==> src/rtl/cpu_sequencer.sv <==
`default_nettype none
// ============================================================================
//  Module   : cpu_sequencer
//  Purpose  : Multi-cycle fetch/decode/execute sequencer for a 4x8-bit
//             register file with an externally owned program counter.
//  Revision : 1.0 - initial release
// ============================================================================
module cpu_sequencer (
  input  logic       clk,
  input  logic       reset_n,
  input  logic       start,
  input  logic [7:0] instr,
  input  logic [7:0] pc_in,
  input  logic [7:0] read_data1,
  input  logic [7:0] read_data2,
  output logic [1:0] read_addr1,
  output logic [1:0] read_addr2,
  output logic       write_enable,
  output logic [1:0] write_addr,
  output logic [7:0] write_data,
  output logic       pc_write_enable,
  output logic       zero_flag,
  output logic       carry_flag,
  output logic       halted,
  output logic       illegal,
  output logic [7:0] instr_count
);

  typedef enum logic [2:0] {
    S_IDLE      = 3'd0,
    S_FETCH     = 3'd1,
    S_DECODE    = 3'd2,
    S_EXECUTE   = 3'd3,
    S_IMM_ADV   = 3'd4,
    S_IMM_FETCH = 3'd5,
    S_WRITEBACK = 3'd6,
    S_HALT      = 3'd7
  } state_t;

  localparam logic [3:0] c_OP_NOP  = 4'h0;
  localparam logic [3:0] c_OP_MOV  = 4'h1;
  localparam logic [3:0] c_OP_ADD  = 4'h2;
  localparam logic [3:0] c_OP_SUB  = 4'h3;
  localparam logic [3:0] c_OP_AND  = 4'h4;
  localparam logic [3:0] c_OP_OR   = 4'h5;
  localparam logic [3:0] c_OP_XOR  = 4'h6;
  localparam logic [3:0] c_OP_NOT  = 4'h7;
  localparam logic [3:0] c_OP_LDI  = 4'h8;
  localparam logic [3:0] c_OP_HALT = 4'hF;

  state_t     r_state;
  logic [7:0] r_ir;
  logic [7:0] r_result;
  logic       r_zero;
  logic       r_carry;
  logic       r_illegal;
  logic       r_halted;
  logic [7:0] r_count;
  logic       r_we;
  logic       r_pc_we;

  logic [3:0] w_op;
  logic [8:0] w_sum;
  logic [8:0] w_diff;
  logic [7:0] w_alu_res;
  logic       w_alu_carry;
  logic [7:0] w_count_inc;
  logic       w_unused_pc;

  assign w_op        = r_ir[7:4];
  assign w_count_inc = (r_count == 8'hFF) ? r_count : r_count + 8'd1;
  // PC visibility port has no functional role inside the sequencer
  assign w_unused_pc = ^pc_in;

  assign w_sum  = {1'b0, read_data1} + {1'b0, read_data2};
  assign w_diff = {1'b0, read_data1} - {1'b0, read_data2};

  always_comb begin
    w_alu_res   = read_data2;
    w_alu_carry = 1'b0;
    case (w_op)
      c_OP_MOV: w_alu_res = read_data2;
      c_OP_ADD: begin
        w_alu_res   = w_sum[7:0];
        w_alu_carry = w_sum[8];
      end
      c_OP_SUB: begin
        // bit 8 of the 9-bit difference is the unsigned borrow
        w_alu_res   = w_diff[7:0];
        w_alu_carry = w_diff[8];
      end
      c_OP_AND: w_alu_res = read_data1 & read_data2;
      c_OP_OR:  w_alu_res = read_data1 | read_data2;
      c_OP_XOR: w_alu_res = read_data1 ^ read_data2;
      c_OP_NOT: w_alu_res = ~read_data2;
      default:  w_alu_res = read_data2;
    endcase
  end

  always_ff @(posedge clk or negedge reset_n) begin
    if (!reset_n) begin
      r_state   <= S_IDLE;
      r_ir      <= 8'h00;
      r_result  <= 8'h00;
      r_zero    <= 1'b0;
      r_carry   <= 1'b0;
      r_illegal <= 1'b0;
      r_halted  <= 1'b0;
      r_count   <= 8'h00;
      r_we      <= 1'b0;
      r_pc_we   <= 1'b0;
    end else begin
      // strobes are registered one-cycle pulses tied to the state being entered
      r_we    <= 1'b0;
      r_pc_we <= 1'b0;
      case (r_state)
        S_IDLE: begin
          if (start) r_state <= S_FETCH;
        end
        S_FETCH: begin
          r_ir    <= instr;
          r_state <= S_DECODE;
        end
        S_DECODE: begin
          case (w_op)
            c_OP_MOV, c_OP_ADD, c_OP_SUB, c_OP_AND,
            c_OP_OR, c_OP_XOR, c_OP_NOT: r_state <= S_EXECUTE;
            c_OP_LDI: begin
              r_state <= S_IMM_ADV;
              r_pc_we <= 1'b1;
            end
            c_OP_HALT: begin
              r_state  <= S_HALT;
              r_halted <= 1'b1;
              r_count  <= w_count_inc;
            end
            default: begin
              if (w_op != c_OP_NOP) r_illegal <= 1'b1;
              r_state <= S_WRITEBACK;
              r_pc_we <= 1'b1;
            end
          endcase
        end
        S_EXECUTE: begin
          r_result <= w_alu_res;
          if (w_op != c_OP_MOV) begin
            r_zero  <= (w_alu_res == 8'h00);
            r_carry <= w_alu_carry;
          end
          r_state <= S_WRITEBACK;
          r_we    <= 1'b1;
          r_pc_we <= 1'b1;
        end
        S_IMM_ADV: begin
          r_state <= S_IMM_FETCH;
        end
        S_IMM_FETCH: begin
          r_result <= instr;
          r_state  <= S_WRITEBACK;
          r_we     <= 1'b1;
          r_pc_we  <= 1'b1;
        end
        S_WRITEBACK: begin
          r_count <= w_count_inc;
          r_state <= S_FETCH;
        end
        S_HALT: begin
          r_state <= S_HALT;
        end
        default: r_state <= S_IDLE;
      endcase
    end
  end

  assign read_addr1      = r_ir[3:2];
  assign read_addr2      = r_ir[1:0];
  assign write_addr      = r_ir[3:2];
  assign write_data      = r_result;
  assign write_enable    = r_we;
  assign pc_write_enable = r_pc_we;
  assign zero_flag       = r_zero;
  assign carry_flag      = r_carry;
  assign halted          = r_halted;
  assign illegal         = r_illegal;
  assign instr_count     = r_count;

endmodule
`default_nettype wire
==> config.mk <==
export PLATFORM = asap7
export DESIGN_NAME = cpu_sequencer
export DESIGN_NICKNAME = d
export VERILOG_FILES = /design/src/rtl/cpu_sequencer.sv
export SDC_FILE = /design/constraint.sdc
export NUM_CORES = 1
export LEC_CHECK = 0
export ABC_AREA = 1
export BUFFER_PORTS_ARGS = -buffer_cell BUFx3_ASAP7_75t_R
export CORE_UTILIZATION = 50
export CORNER = WC
export CTS_CLUSTER_SIZE = 28
export DETAILED_ROUTE_END_ITERATION = 10
export PLACE_DENSITY = 0.81
export RECOVER_POWER = 25
export SLEW_MARGIN = 20
export SYNTH_ARGS = -nofsm -noshare
export SYNTH_HDL_FRONTEND = slang
export SYNTH_SLANG_ARGS = --single-unit
==> constraint.sdc <==
# times in ps, capacitances in fF
create_clock -name clk -period 1470 [get_ports clk]
set_input_delay 294 -clock clk [delete_from_list [all_inputs] [get_ports clk]]
set_output_delay 294 -clock clk [all_outputs]
set_load 0.5 [all_outputs]
## Word-level counts from Yosys, hierarchy flattened

Index checks and enable logic that the tools add are counted.

- Register bits after elaboration: 33
- Latch bits: 0
- RAM bits: 0
- ROM bits: 0
- Input port bits: 35
- Output and inout port bits: 28
- Word-level logic and storage cells: 63
- Memories kept: 0

- $add $sub $neg: 3
- Multipliers: 0
- Div/mod/pow operators: 0
- Order comparisons: 0
- Equality and inequality tests: 20
- Shift operators: 0
- Multiplexer cells: 12
- Bitwise gates (word level): 5
- Reduce and logical (&&, ||, !) cells: 13

Operators with widths:

| operator | number |
|---|---|
| 8-bit case mux with 6 select lines | 1 |
| 8-bit case mux with 2 select lines | 2 |
| 3-bit case mux with 7 select lines | 1 |
| 4-bit by 3-bit equality test with 1-bit output, second input constant | 4 |
| 8-bit 2-to-1 mux | 2 |
| 3-bit equality test, second input constant | 4 |
| 8-bit by 8-bit adder with 9-bit output | 1 |
| 3-bit case mux with 3 select lines | 1 |
| 9-bit OR reduction | 1 |
| 8-bit by 8-bit subtractor with 9-bit output | 1 |
| 8-bit by 1-bit adder with 8-bit output, second input constant | 1 |
| 8-bit AND | 1 |
| 4-bit by 2-bit equality test with 1-bit output, second input constant | 2 |
| 4-bit equality test, second input constant | 2 |
| 8-bit equality test, second input constant | 1 |
| 8-bit logical NOT | 1 |
| 8-bit inverter | 1 |
| 8-bit OR | 1 |
| 8-bit OR reduction | 1 |
| 8-bit bitwise XOR | 1 |
| 7-bit OR reduction | 1 |
| 3-bit by 2-bit equality test with 1-bit output, second input constant | 2 |
| 2-bit AND reduction | 3 |
| 4-bit by 1-bit equality test with 1-bit output, second input constant | 1 |
| 12 further kinds | 16 |

## Logic depth before layout (Yosys ltp)

Gate-level depths: netlist (run 1).

- Word-level depth: 4
- Depth in mapped cells: 14

## Least setup slack after synthesis (run 1)

No wires, ideal clock.

- Path type: input to register
- From: in read_data2[0]
- To: reg r_zero (netlist: zero_flag)
- Library setup time: 36.5 ps
- Arrival: 670.0 ps
- Data required time: 1433.5 ps
- Path slack: 763.5 ps
- Stages on the path: 13
- Cells stage by stage: NAND2x1 INVx1 FAx1 INVx1 FAx1 XNOR2x2 NAND2x1 NAND3x1 NOR2x1 NAND2x1 NOR2x1 NAND2x1 OAI21x1

- Cells in the longest elaborated chain, start to end: 3
- Elaborated cells between the ends (all ways): 8

RTL lines:

| what | line | text |
|---|---|---|
| start, declared | 15 | `input logic [7:0] read_data2,` |
| 8-bit by 8-bit subtractor with 9-bit output (tied with other cells) | 76 | `assign w_diff = {1'b0, read_data1} - {1'b0, read_data2};` |
| 8-bit case mux with 6 select lines * | 81 | `case (w_op)` |
| 8-bit logical NOT * | 147 | `r_zero <= (w_alu_res == 8'h00);` |
| end signal, assigned | 147 |  |
| end, declared | 54 | `logic r_zero;` |

Mark *: on every way between the ends. The rest lies on a longest branch, timed or not.
A chain may end at the register's enable or synchronous reset.

## Worst setup path after layout (run 1)

Ends and elaborated chain as after synthesis.

==> metrics.txt, run 1 <==
# TYPE chip_impl_metric gauge
chip_impl_metric{name="first_iter_violations",unit=""} 33
chip_impl_metric{name="drt_drc_violations_left",unit=""} 0
chip_impl_metric{name="setup-violations-final",unit=""} 0
chip_impl_metric{name="cp.required",unit="ps"} 1541
chip_impl_metric{name="worstSkewPairLatency",unit="ps"} 76
chip_impl_metric{name="globalRouteTotalUtil",unit="%"} 8.02
chip_impl_metric{name="vias",unit=""} 3453
chip_impl_metric{name="multi_input_combinational_cell_area",unit="um2"} 30.0
chip_impl_metric{name="max_clock_freq",unit="MHz"} 1430
chip_impl_info{name="timing.hold.worst.start",value="carry_flag"} 1
chip_impl_metric{name="core-area",unit="um2"} 95.0
chip_impl_info{name="cts_tree",value="done"} 1
chip_impl_metric{name="ioPinCount",unit=""} 63
chip_impl_info{name="worst-setup-path-type",value="in -> reg"} 1
chip_impl_metric{name="h-tree-depth",unit=""} 2
chip_impl_metric{name="die_h",unit="um"} 11.8
chip_impl_metric{name="post_synth.cell_area_avg",unit="um2"} 0.117
chip_impl_metric{name="worst_clock_skew",unit="ps"} 7.03
chip_impl_metric{name="syn_to_final_growth",unit="%"} 14.7
chip_impl_metric{name="vias_per_cell",unit=""} 6.20
chip_impl_metric{name="share_of_the_clock_period_used_by_the_worst_path_after_layout",unit="%"} 47.5
chip_impl_metric{name="clk_pin_slew",unit="ps"} 48
chip_impl_metric{name="p_leak",unit="nW"} 515
chip_impl_info{name="hold_path.class",value="reg -> reg"} 1
chip_impl_metric{name="placement_rows",unit=""} 36
chip_impl_metric{name="maxSlewViolCount",unit=""} 0
chip_impl_metric{name="vdd_drop_max",unit="uV"} 1100
chip_impl_metric{name="layout-drive-gt1-share",unit="%"} 25.2
chip_impl_metric{name="syn_inst",unit=""} 410
chip_impl_metric{name="tns",unit="ps"} 0
chip_impl_metric{name="final-seq-area",unit="um2"} 12.5
chip_impl_metric{name="finalWirelength",unit="um"} 871
chip_impl_metric{name="holdWs",unit="ps"} 85.1
chip_impl_metric{name="final_nets",unit=""} 522
chip_impl_metric{name="gp_congestion",unit=""} 0.555
chip_impl_info{name="rsz0062_at_grt",value="false"} 1
chip_impl_metric{name="rrSetupSlack",unit="ps"} 898
chip_impl_metric{name="async_flop_share",unit="%"} 100
chip_impl_metric{name="filler_cell_count",unit=""} 507
chip_impl_info{name="cp-end-kind",value="flop"} 1
chip_impl_metric{name="count_of_input_and_output_buffers",unit=""} 54
chip_impl_metric{name="post-dp-hpwl",unit="um"} 743
chip_impl_metric{name="initial_utilization",unit="%"} 50.6
chip_impl_metric{name="post-cts-setup-buffers",unit=""} 0
chip_impl_metric{name="cts.sinks",unit=""} 33
chip_impl_metric{name="syn_area",unit="um2"} 48.0
chip_impl_info{name="min_to",value="carry_flag"} 1
chip_impl_info{name="clock_tree.root_cell",value="BUFx2_ASAP7_75t_R"} 1
chip_impl_info{name="mostFrequentLayoutCell",value="INVx1_ASAP7_75t_R"} 1
chip_impl_metric{name="dpl_cell_area",unit="um2"} 54.4
chip_impl_info{name="worstReg2RegEnd",value="zero_flag"} 1
chip_impl_metric{name="cts_made_buffers",unit=""} 5
chip_impl_metric{name="cap_viol_max_count",unit=""} 0
chip_impl_metric{name="worst_r2r_path_depth",unit=""} 9
chip_impl_info{name="outcome",value="finished, final reports clean"} 1
chip_impl_info{name="worstSetupStartpointType",value="primary input"} 1
chip_impl_metric{name="timing.max_slew.rel_slack",unit="%"} 32.9
chip_impl_metric{name="finalHoldViolCount",unit=""} 0
chip_impl_metric{name="die_area",unit="um2"} 139
chip_impl_metric{name="die_w",unit="um"} 11.8
chip_impl_metric{name="yosys_warnings",unit=""} 1
chip_impl_metric{name="synth.yosys.seq_area_share",unit="%"} 26.0
chip_impl_metric{name="grt_first_pass_wirelength",unit="mm"} 1.47
chip_impl_metric{name="finalCriticalPeriod",unit="ps"} 698
chip_impl_metric{name="grt_pass1_vias",unit=""} 3371
chip_impl_metric{name="final_cell_area",unit="um2"} 55.1
chip_impl_metric{name="post_cts.resized_instances",unit=""} 0
chip_impl_metric{name="power.density",unit="nW/um2"} 2760
chip_impl_metric{name="drtPass1Iterations",unit=""} 3
chip_impl_metric{name="post_cts_hold_buffer_count",unit=""} 0
chip_impl_metric{name="final_antenna_net_count",unit=""} 0
chip_impl_metric{name="routedWlPerCell",unit="um"} 1.56
chip_impl_metric{name="min_delay_path_depth",unit=""} 1
chip_impl_info{name="timing.rr.start",value="r_ir[7]"} 1
chip_impl_metric{name="antenna-diode-count",unit=""} 0
chip_impl_metric{name="critical_path_arrival",unit="ps"} 769
chip_impl_metric{name="overflow",unit=""} 0
chip_impl_info{name="dominantRegCellSynth",value="DFFASRHQNx1_ASAP7_75t_R"} 1
chip_impl_metric{name="post_synth_num_cell_types",unit=""} 34
chip_impl_metric{name="finalPower",unit="mW"} 0.152
chip_impl_info{name="layout_common_cells",value="INVx1_ASAP7_75t_R (70), NOR2x1_ASAP7_75t_R (62), NAND2x1_ASAP7_75t_R (54), BUFx3_ASAP7_75t_R (53)"} 1
chip_impl_metric{name="critical_path_maximum_fanout",unit=""} 4
chip_impl_metric{name="grt_start_max_net_pins",unit=""} 34
chip_impl_metric{name="max-clock-path-buffers",unit=""} 2
chip_impl_metric{name="timing_worst_slew_pin_value",unit="ps"} 215
chip_impl_metric{name="ys_seq_elements",unit=""} 33
## worst max path at each step
stage	from	end	slack, ps	depth (start not counted)
detailed placement	read_data2[0]	zero_flag	691	14
floorplan	read_data2[0]	zero_flag	764	13
CTS	read_data2[0]	zero_flag	776	14
global route	read_data2[0]	zero_flag	752	14
global placement	read_data2[0]	zero_flag	694	14
finish	read_data2[0]	zero_flag	772	14
## cell families (layout without fill, tap and decap cells)
logic type,count (synthesis),in the layout,share of synthesized area (%)
and+or+nand+nor,171,171,34.7
other,1,33,0.0910
xor gates and xnor gates,16,16,5.34
AOI/OAI and AO/OA,87,87,20.7
DFF,33,33,26.0
adders and majority gates,5,5,1.82
buffers and inverters,97,140,11.3
## worst max-delay path, stage by stage
cell and delay [ps]:
BUFx3_ASAP7_75t_R 28, NAND2x1_ASAP7_75t_R 20, INVx1_ASAP7_75t_R 27, FAx1_ASAP7_75t_R 55, INVx1_ASAP7_75t_R 44, FAx1_ASAP7_75t_R 100
OAI22x1_ASAP7_75t_R 32, NOR2x1_ASAP7_75t_R 26, NAND2x1_ASAP7_75t_R 32, NOR2x1_ASAP7_75t_R 27, NAND2x1_ASAP7_75t_R 21, NOR2x1_ASAP7_75t_R 20
NAND2x1_ASAP7_75t_R 24, OAI21x1_ASAP7_75t_R 17
## report_power, final
group	internal, mW	total [mW]	switching (mW)
logic	0.0443	0.0980	0.0533
registers	0.0333	0.0417	0.00840
clock network	0.00524	0.0122	0.00691
total	0.0828	0.152	0.0686
## per-layer routing
layer	global-route usage, %	up-vias	part of all wire [%]	wire length, um
M7	0	-	0	0
M6	0	0	0	0
M5	2.08	0	2.9	25
M4	2.01	23	11	97
M3	17.3	177	51	446
M2	17.5	1862	35	302
M1	-	1391	-	-
## stage by stage
step | utilization [%] | setup WS, ps | cells
5_1_grt | 58.0 | 752 | 557
3_3_place_gp | 57.3 | 694 | 549
2_1_floorplan | - | 764 | 442
6_report | 58.0 | 772 | 557
3_5_place_dp | 57.3 | 691 | 549
4_1_cts | 58.0 | 776 | 557
## cells in the mapped netlist, types with 4 or more instances
master                   count  share of area (%)
INVx2_ASAP7_75t_R            6               0.73
XOR2x2_ASAP7_75t_R          13                4.3
AOI21x1_ASAP7_75t_R         23                5.6
NOR3x1_ASAP7_75t_R          13                4.3
INVx1_ASAP7_75t_R           70                6.4
AO21x1_ASAP7_75t_R          15                2.7
AND2x2_ASAP7_75t_R          14                2.5
OA21x2_ASAP7_75t_R          10                2.1
NAND2x1_ASAP7_75t_R         54                9.8
NAND3x1_ASAP7_75t_R          8                2.7
BUFx3_ASAP7_75t_R            4               0.73
AND3x1_ASAP7_75t_R           8                1.5
AO32x1_ASAP7_75t_R           5                1.2
BUFx2_ASAP7_75t_R            9                1.4
BUFx6f_ASAP7_75t_R           5                1.5
OAI21x1_ASAP7_75t_R         17                4.1
AOI22x1_ASAP7_75t_R          8                2.4
OR3x1_ASAP7_75t_R            6                1.1
DFFASRHQNx1_ASAP7_75t_R     33                 26
NOR2x1_ASAP7_75t_R          62                 11
## state kept, by name, summed over array words and instances (netlist names)
signal,count
instr_count,8
zero_flag,1
r_ir,8
r_state,3
carry_flag,1
write_enable,1
halted,1
illegal,1
write_data,8
pc_write_enable,1
## layout make-up
| cell class | instances | share of cell area (%) |
|---|---|---|
| Clock buffer | 7 | 1.11 |
| Clock inverter | 1 | 0.132 |
| Inverter | 78 | 6.51 |
| Multi-Input combinational cell | 279 | 54.6 |
| Sequential cell | 33 | 22.7 |
| Tap cell | 72 | 3.81 |
| Tie cell | 33 | 2.62 |
| Timing Repair Buffer | 54 | 8.55 |
(Power assumes the default switching activity.)
==> run 2: changes to the inputs <==
--- a/config.mk
+++ b/config.mk
@@ -11,7 +11,7 @@
 export CORNER = WC
 export CTS_CLUSTER_SIZE = 28
 export DETAILED_ROUTE_END_ITERATION = 10
-export PLACE_DENSITY = 0.81
+export PLACE_DENSITY = 0.84
 export RECOVER_POWER = 25
 export SLEW_MARGIN = 20
 export SYNTH_ARGS = -nofsm -noshare
==> constraint.sdc (replaced) <==
# times in ps, capacitances in fF
create_clock -name clk -period 600 [get_ports clk]
set_input_delay 120 -clock clk [delete_from_list [all_inputs] [get_ports clk]]
set_output_delay 120 -clock clk [all_outputs]
set_load 0.5 [all_outputs]
==> metrics.txt, run 2 (synthesized netlist as in run 1, its figures left out) <==
# TYPE chip_impl_metric gauge
chip_impl_metric{name="vdd_drop_max",unit="uV"} 2660
chip_impl_metric{name="timing_worst_slew_pin_value",unit="ps"} 222
chip_impl_info{name="cp-end-kind",value="flop"} 1
chip_impl_metric{name="worstSkewPairLatency",unit="ps"} 77
chip_impl_metric{name="finalCriticalPeriod",unit="ps"} 560
chip_impl_info{name="path_cells",value="NAND2x2, BUFx2, NOR2x1, NAND2x1, NAND2x1, NOR2x1, NAND3x1, NOR2x1, NAND2x1, NOR2x1, NAND2x1, OAI21x1"} 1
chip_impl_metric{name="gp_congestion",unit=""} 0.544
chip_impl_info{name="mostFrequentLayoutCell",value="INVx1_ASAP7_75t_R"} 1
chip_impl_info{name="layout_common_cells",value="INVx1_ASAP7_75t_R (70), NOR2x1_ASAP7_75t_R (62), NAND2x1_ASAP7_75t_R (54), BUFx3_ASAP7_75t_R (53)"} 1
chip_impl_metric{name="max_clock_freq",unit="MHz"} 1790
chip_impl_metric{name="routedWlPerCell",unit="um"} 1.64
chip_impl_info{name="worst_path_max_delay_cell",value="DFFASRHQNx1_ASAP7_75t_R"} 1
chip_impl_info{name="rsz0062_at_grt",value="false"} 1
chip_impl_metric{name="overflow",unit=""} 0
chip_impl_metric{name="finalHoldViolCount",unit=""} 0
chip_impl_metric{name="layout.core_utilization",unit="%"} 58.3
chip_impl_info{name="hold_path.class",value="in -> reg"} 1
chip_impl_metric{name="post-dp-hpwl",unit="um"} 787
chip_impl_metric{name="setup-violations-final",unit=""} 0
chip_impl_info{name="worstSetupStartpointType",value="flop"} 1
chip_impl_metric{name="initial_utilization",unit="%"} 50.6
chip_impl_metric{name="tns",unit="ps"} 0
chip_impl_metric{name="timing.max_slew.rel_slack",unit="%"} 30.6
chip_impl_metric{name="m4_wirelength",unit="um"} 91
chip_impl_metric{name="syn_to_final_growth",unit="%"} 15.3
chip_impl_metric{name="first_iter_violations",unit=""} 72
chip_impl_metric{name="cp.required",unit="ps"} 647
chip_impl_metric{name="ioPinCount",unit=""} 63
chip_impl_metric{name="placement_rows",unit=""} 36
chip_impl_metric{name="clk_pin_slew",unit="ps"} 50
chip_impl_metric{name="critPathBufInv",unit=""} 1
chip_impl_metric{name="globalRouteTotalUtil",unit="%"} 8.36
chip_impl_metric{name="critical_path_arrival",unit="ps"} 607
chip_impl_metric{name="die_h",unit="um"} 11.8
chip_impl_metric{name="pre_cts_slack",unit="ps"} 6.76
chip_impl_metric{name="worst_slack",unit="ps"} 39.9
chip_impl_metric{name="final_nets",unit=""} 526
chip_impl_metric{name="core-area",unit="um2"} 95.0
chip_impl_metric{name="holdWs",unit="ps"} 65.9
chip_impl_metric{name="post_cts_hold_buffer_count",unit=""} 0
chip_impl_metric{name="vias",unit=""} 3488
chip_impl_metric{name="p_leak",unit="nW"} 520
chip_impl_metric{name="drtPass1Iterations",unit=""} 3
chip_impl_metric{name="maxSlewViolCount",unit=""} 0
chip_impl_metric{name="antenna-diode-count",unit=""} 0
chip_impl_metric{name="cts_made_buffers",unit=""} 5
chip_impl_info{name="cts_tree",value="done"} 1
chip_impl_metric{name="layout-drive-gt1-share",unit="%"} 25.8
chip_impl_info{name="clock_tree.root_cell",value="BUFx2_ASAP7_75t_R"} 1
chip_impl_metric{name="post-cts-setup-buffers",unit=""} 0
chip_impl_metric{name="critical_path.max_stage_delay",unit="ps"} 150
chip_impl_metric{name="final_antenna_net_count",unit=""} 0
chip_impl_metric{name="vias_per_cell",unit=""} 6.22
chip_impl_metric{name="grt_start_max_net_pins",unit=""} 34
chip_impl_metric{name="filler_cell_count",unit=""} 526
chip_impl_metric{name="cap_viol_max_count",unit=""} 0
chip_impl_metric{name="multi_input_combinational_cell_area",unit="um2"} 30.0
chip_impl_metric{name="share_of_the_clock_period_used_by_the_worst_path_after_layout",unit="%"} 93.3
chip_impl_metric{name="post_cts.resized_instances",unit=""} 0
chip_impl_metric{name="die_area",unit="um2"} 139
chip_impl_metric{name="die_w",unit="um"} 11.8
chip_impl_metric{name="grt_first_pass_wirelength",unit="mm"} 1.55
chip_impl_metric{name="m2_length",unit="um"} 318
chip_impl_metric{name="cts.sinks",unit=""} 33
chip_impl_metric{name="finalWirelength",unit="um"} 921
chip_impl_info{name="outcome",value="finished, final reports clean"} 1
chip_impl_metric{name="max-clock-path-buffers",unit=""} 2
chip_impl_metric{name="worst_clock_skew",unit="ps"} 8.96
chip_impl_metric{name="final-seq-area",unit="um2"} 12.5
chip_impl_metric{name="grt_pass1_vias",unit=""} 3467
chip_impl_metric{name="count_of_input_and_output_buffers",unit=""} 54
chip_impl_info{name="worst-setup-path-type",value="reg -> reg"} 1
chip_impl_info{name="crit_family",value="simple AND/OR/NAND/NOR gates"} 1
chip_impl_metric{name="m3WireLength",unit="um"} 489
chip_impl_metric{name="drt_drc_violations_left",unit=""} 0
chip_impl_metric{name="h-tree-depth",unit=""} 2
chip_impl_metric{name="critical_path_maximum_fanout",unit=""} 7
chip_impl_metric{name="power.density",unit="nW/um2"} 6790
==> run 2: changes by cell type in the layout (fill, tap and decap cells not counted), sizes merged <==
cell and change:
BUF +3, INV +1
==> run 2: final timing paths <==
kind | from | end | slack [ps] | depth (start not counted)
hold / removal | start | r_state[0] | 66 | 2
setup / recovery | r_ir[7] | zero_flag | 40 | 12
max in group asynchronous | reset_n | instr_count[2] | 470 | 1
hold reg to reg | carry_flag | carry_flag | 87 | 1
min in group asynchronous | reset_n | instr_count[1] | 77 | 1
setup reg to reg | r_ir[7] | zero_flag | 40 | 12
==> run 2: cell type report <==
cell class / count / area share, %
Timing Repair Buffer: 58 / 9.03
Tie cell: 33 / 2.61
Multi-Input combinational cell: 279 / 54.2
Tap cell: 72 / 3.79
Sequential cell: 33 / 22.6
Clock inverter: 2 / 0.263
Inverter: 78 / 6.47
Clock buffer: 6 / 1.03
==> run 2: metrics by stage <==
step / cell area, um2 / cells / total power [mW]
5_1_grt: 55.4 / 561 / 0.393
6_report: 55.4 / 561 / 0.376
4_1_cts: 55.4 / 561 / 0.377
3_5_place_dp: 54.7 / 553 / 0.347
3_3_place_gp: 54.7 / 553 / 0.342
2_1_floorplan: 49.4 / 442 / 0.305
==> run 2: where the power goes <==
part           switching [mW]  total, mW  internal [mW]
Sequential             0.0198      0.101         0.0815
Combinational           0.134      0.244          0.110
Clock                  0.0173     0.0305         0.0132
==> run 2: per-layer routing <==
| layer | global-route usage, % | part of all wire, % | up-vias |
|---|---|---|---|
| M2 | 17.9 | 35 | 1879 |
| M7 | 0 | 0 | - |
| M3 | 18.9 | 53 | 188 |
| M4 | 1.98 | 9.9 | 21 |
| M1 | - | - | 1400 |
| M5 | 1.57 | 2.4 | 0 |
| M6 | 0 | 0 | 0 |
==> run 3: changes to the inputs <==
--- a/config.mk
+++ b/config.mk
@@ -11,7 +11,7 @@
 export CORNER = WC
 export CTS_CLUSTER_SIZE = 28
 export DETAILED_ROUTE_END_ITERATION = 10
-export PLACE_DENSITY = 0.84
+export PLACE_DENSITY = 0.81
 export RECOVER_POWER = 25
 export SLEW_MARGIN = 20
 export SYNTH_ARGS = -nofsm -noshare
==> constraint.sdc (replaced) <==
# times in ps, capacitances in fF
create_clock -name clk -period 710 [get_ports clk]
set_input_delay 142 -clock clk [delete_from_list [all_inputs] [get_ports clk]]
set_output_delay 142 -clock clk [all_outputs]
set_load 0.5 [all_outputs]
==> metrics.txt, run 3 (synthesized netlist as in run 1, its figures left out) <==
# TYPE chip_impl_metric gauge
chip_impl_info{name="outcome",value="finished, final reports clean"} 1
chip_impl_info{name="rsz0062_at_grt",value="false"} 1
chip_impl_metric{name="count_of_input_and_output_buffers",unit=""} 54
chip_impl_metric{name="vias_per_cell",unit=""} 6.13
chip_impl_metric{name="path_depth",unit=""} 9
chip_impl_metric{name="share_of_the_clock_period_used_by_the_worst_path_after_layout",unit="%"} 81.9
chip_impl_metric{name="max-clock-path-buffers",unit=""} 2
chip_impl_metric{name="antenna-diode-count",unit=""} 0
chip_impl_metric{name="setup-violations-final",unit=""} 0
chip_impl_info{name="path_cells",value="NAND2x2, NOR2x1, INVx1, OA22x2, AND3x1, OAI21x1, AOI21x1, INVx1, OAI21x1"} 1
chip_impl_metric{name="final_nets",unit=""} 522
chip_impl_metric{name="max_clock_freq",unit="MHz"} 1720
chip_impl_metric{name="power.density",unit="nW/um2"} 5780
chip_impl_metric{name="grt_start_max_net_pins",unit=""} 34
chip_impl_metric{name="vdd_drop_max",unit="uV"} 2750
chip_impl_metric{name="overflow",unit=""} 0
chip_impl_metric{name="die_h",unit="um"} 11.8
chip_impl_metric{name="worst_r2r_path_depth",unit=""} 9
chip_impl_info{name="cp-end-kind",value="flop"} 1
chip_impl_metric{name="timing.max_slew.rel_slack",unit="%"} 32.3
chip_impl_metric{name="final_antenna_net_count",unit=""} 0
chip_impl_metric{name="timing_worst_slew_pin_value",unit="ps"} 217
chip_impl_metric{name="die_area",unit="um2"} 139
chip_impl_metric{name="post-dp-hpwl",unit="um"} 740
chip_impl_metric{name="cts.sinks",unit=""} 33
chip_impl_metric{name="initial_utilization",unit="%"} 50.6
chip_impl_info{name="worst-setup-path-type",value="reg -> reg"} 1
chip_impl_metric{name="worstSkewPairLatency",unit="ps"} 79
chip_impl_info{name="min_to",value="carry_flag"} 1
chip_impl_metric{name="placed_cells_incl_taps",unit=""} 549
chip_impl_metric{name="die_w",unit="um"} 11.8
chip_impl_metric{name="cap_viol_max_count",unit=""} 0
chip_impl_metric{name="multi_input_combinational_cell_area",unit="um2"} 30.0
chip_impl_metric{name="grt_util_m2",unit="%"} 17.7
chip_impl_metric{name="globalRouteTotalUtil",unit="%"} 8.03
chip_impl_metric{name="drtPass1Iterations",unit=""} 3
chip_impl_metric{name="use_m4",unit="%"} 2.09
chip_impl_metric{name="core-area",unit="um2"} 95.0
chip_impl_info{name="timing.rr.start",value="r_ir[7]"} 1
chip_impl_metric{name="critical_path.max_stage_delay",unit="ps"} 151
chip_impl_metric{name="finalWirelength",unit="um"} 871
chip_impl_metric{name="finalCriticalPeriod",unit="ps"} 581
chip_impl_metric{name="critPathBufInv",unit=""} 2
chip_impl_info{name="cts_tree",value="done"} 1
chip_impl_metric{name="tns",unit="ps"} 0
chip_impl_metric{name="vias",unit=""} 3415
chip_impl_metric{name="syn_to_final_growth",unit="%"} 15.0
chip_impl_metric{name="min_delay_path_depth",unit=""} 1
chip_impl_metric{name="h-tree-depth",unit=""} 2
chip_impl_metric{name="maxSlewViolCount",unit=""} 0
chip_impl_metric{name="drt_drc_violations_left",unit=""} 0
chip_impl_info{name="worstSetupStartpointType",value="flop"} 1
chip_impl_metric{name="worst_clock_skew",unit="ps"} 8.26
chip_impl_metric{name="cts_made_buffers",unit=""} 5
chip_impl_metric{name="critical_path_arrival",unit="ps"} 630
chip_impl_metric{name="cp.required",unit="ps"} 759
chip_impl_info{name="worst_path_max_delay_cell",value="DFFASRHQNx1_ASAP7_75t_R"} 1
chip_impl_metric{name="m3_usage",unit="%"} 17.1
chip_impl_metric{name="placement_rows",unit=""} 36
chip_impl_metric{name="first_iter_violations",unit=""} 128
chip_impl_metric{name="clk_pin_slew",unit="ps"} 52
chip_impl_metric{name="gp_congestion",unit=""} 0.561
chip_impl_metric{name="layout-drive-gt1-share",unit="%"} 25.2
chip_impl_metric{name="p_leak",unit="nW"} 519
chip_impl_metric{name="instances_no_fill",unit=""} 557
chip_impl_metric{name="routedWlPerCell",unit="um"} 1.56
chip_impl_metric{name="finalHoldViolCount",unit=""} 0
chip_impl_metric{name="rrSetupSlack",unit="ps"} 129
chip_impl_metric{name="post-cts-setup-buffers",unit=""} 0
chip_impl_metric{name="post_cts.resized_instances",unit=""} 0
chip_impl_info{name="hold_path.class",value="reg -> reg"} 1
chip_impl_info{name="top_usage_layer",value="M2"} 1
chip_impl_info{name="worstReg2RegEnd",value="zero_flag"} 1
chip_impl_metric{name="final-seq-area",unit="um2"} 12.5
chip_impl_metric{name="post_cts_hold_buffer_count",unit=""} 0
chip_impl_info{name="mostFrequentLayoutCell",value="INVx1_ASAP7_75t_R"} 1
chip_impl_metric{name="grt_pass1_vias",unit=""} 3237
chip_impl_metric{name="ioPinCount",unit=""} 63
chip_impl_info{name="cp-startpoint",value="r_ir[7]"} 1
chip_impl_metric{name="filler_cell_count",unit=""} 529
chip_impl_metric{name="critical_path_maximum_fanout",unit=""} 11
chip_impl_info{name="clock_tree.root_cell",value="BUFx2_ASAP7_75t_R"} 1
chip_impl_info{name="layout_common_cells",value="INVx1_ASAP7_75t_R (70), NOR2x1_ASAP7_75t_R (62), NAND2x1_ASAP7_75t_R (54), BUFx3_ASAP7_75t_R (53)"} 1
chip_impl_info{name="timing.hold.worst.start",value="carry_flag"} 1
chip_impl_metric{name="grt_first_pass_wirelength",unit="mm"} 1.46
chip_impl_info{name="crit_family",value="simple AND/OR/NAND/NOR gates"} 1
## run 3: changes by cell type in the layout (fill, tap and decap cells not counted)
| cell | before | now |
|---|---|---|
| BUFx10_ASAP7_75t_R | 1 | 2 |
| BUFx2_ASAP7_75t_R | 10 | 6 |
| INVx3_ASAP7_75t_R | 2 | 0 |
| INVx4_ASAP7_75t_R | 2 | 3 |
## run 3: metrics by stage
stage	hold slack [ps]	power, mW	cell area (um2)	setup slack, ps	utilization, %
floorplan	80.1	0.258	49.4	156	-
global placement	84.0	0.287	54.4	91.4	57.3
detailed placement	84.5	0.290	54.4	84.8	57.3
CTS	72.0	0.320	55.3	130	58.2
global route	80.4	0.333	55.3	108	58.2
finish	84.2	0.319	55.3	129	58.2
## run 3: routing by layer
metal,wire length (um),part of all wire [%]
M2,297,34
M3,450,52
M4,98,11
M5,25,2.9
M6,0,0
M7,0,0
## run 3: report_power, final
| part | total (mW) | internal [mW] | switching (mW) |
|---|---|---|---|
| Sequential | 0.0864 | 0.0688 | 0.0174 |
| Clock | 0.0305 | 0.0154 | 0.0151 |
| Combinational | 0.202 | 0.0917 | 0.110 |
## run 3: how the worst max path moves through the flow
| stage | slack (ps) | end |
|---|---|---|
| after floorplan | 156 | zero_flag |
| after global placement | 91 | zero_flag |
| after detailed placement | 85 | zero_flag |
| after CTS | 130 | zero_flag |
| after global routing | 108 | zero_flag |
| final | 129 | zero_flag |
## run 3: cell type report
type | instances | share of cell area [%]
Multi-Input combinational cell | 279 | 54.4
Sequential cell | 33 | 22.6
Timing Repair Buffer | 54 | 8.52
Inverter | 78 | 6.49
Tap cell | 72 | 3.80
Tie cell | 33 | 2.61
Clock buffer | 7 | 1.40
Clock inverter | 1 | 0.158
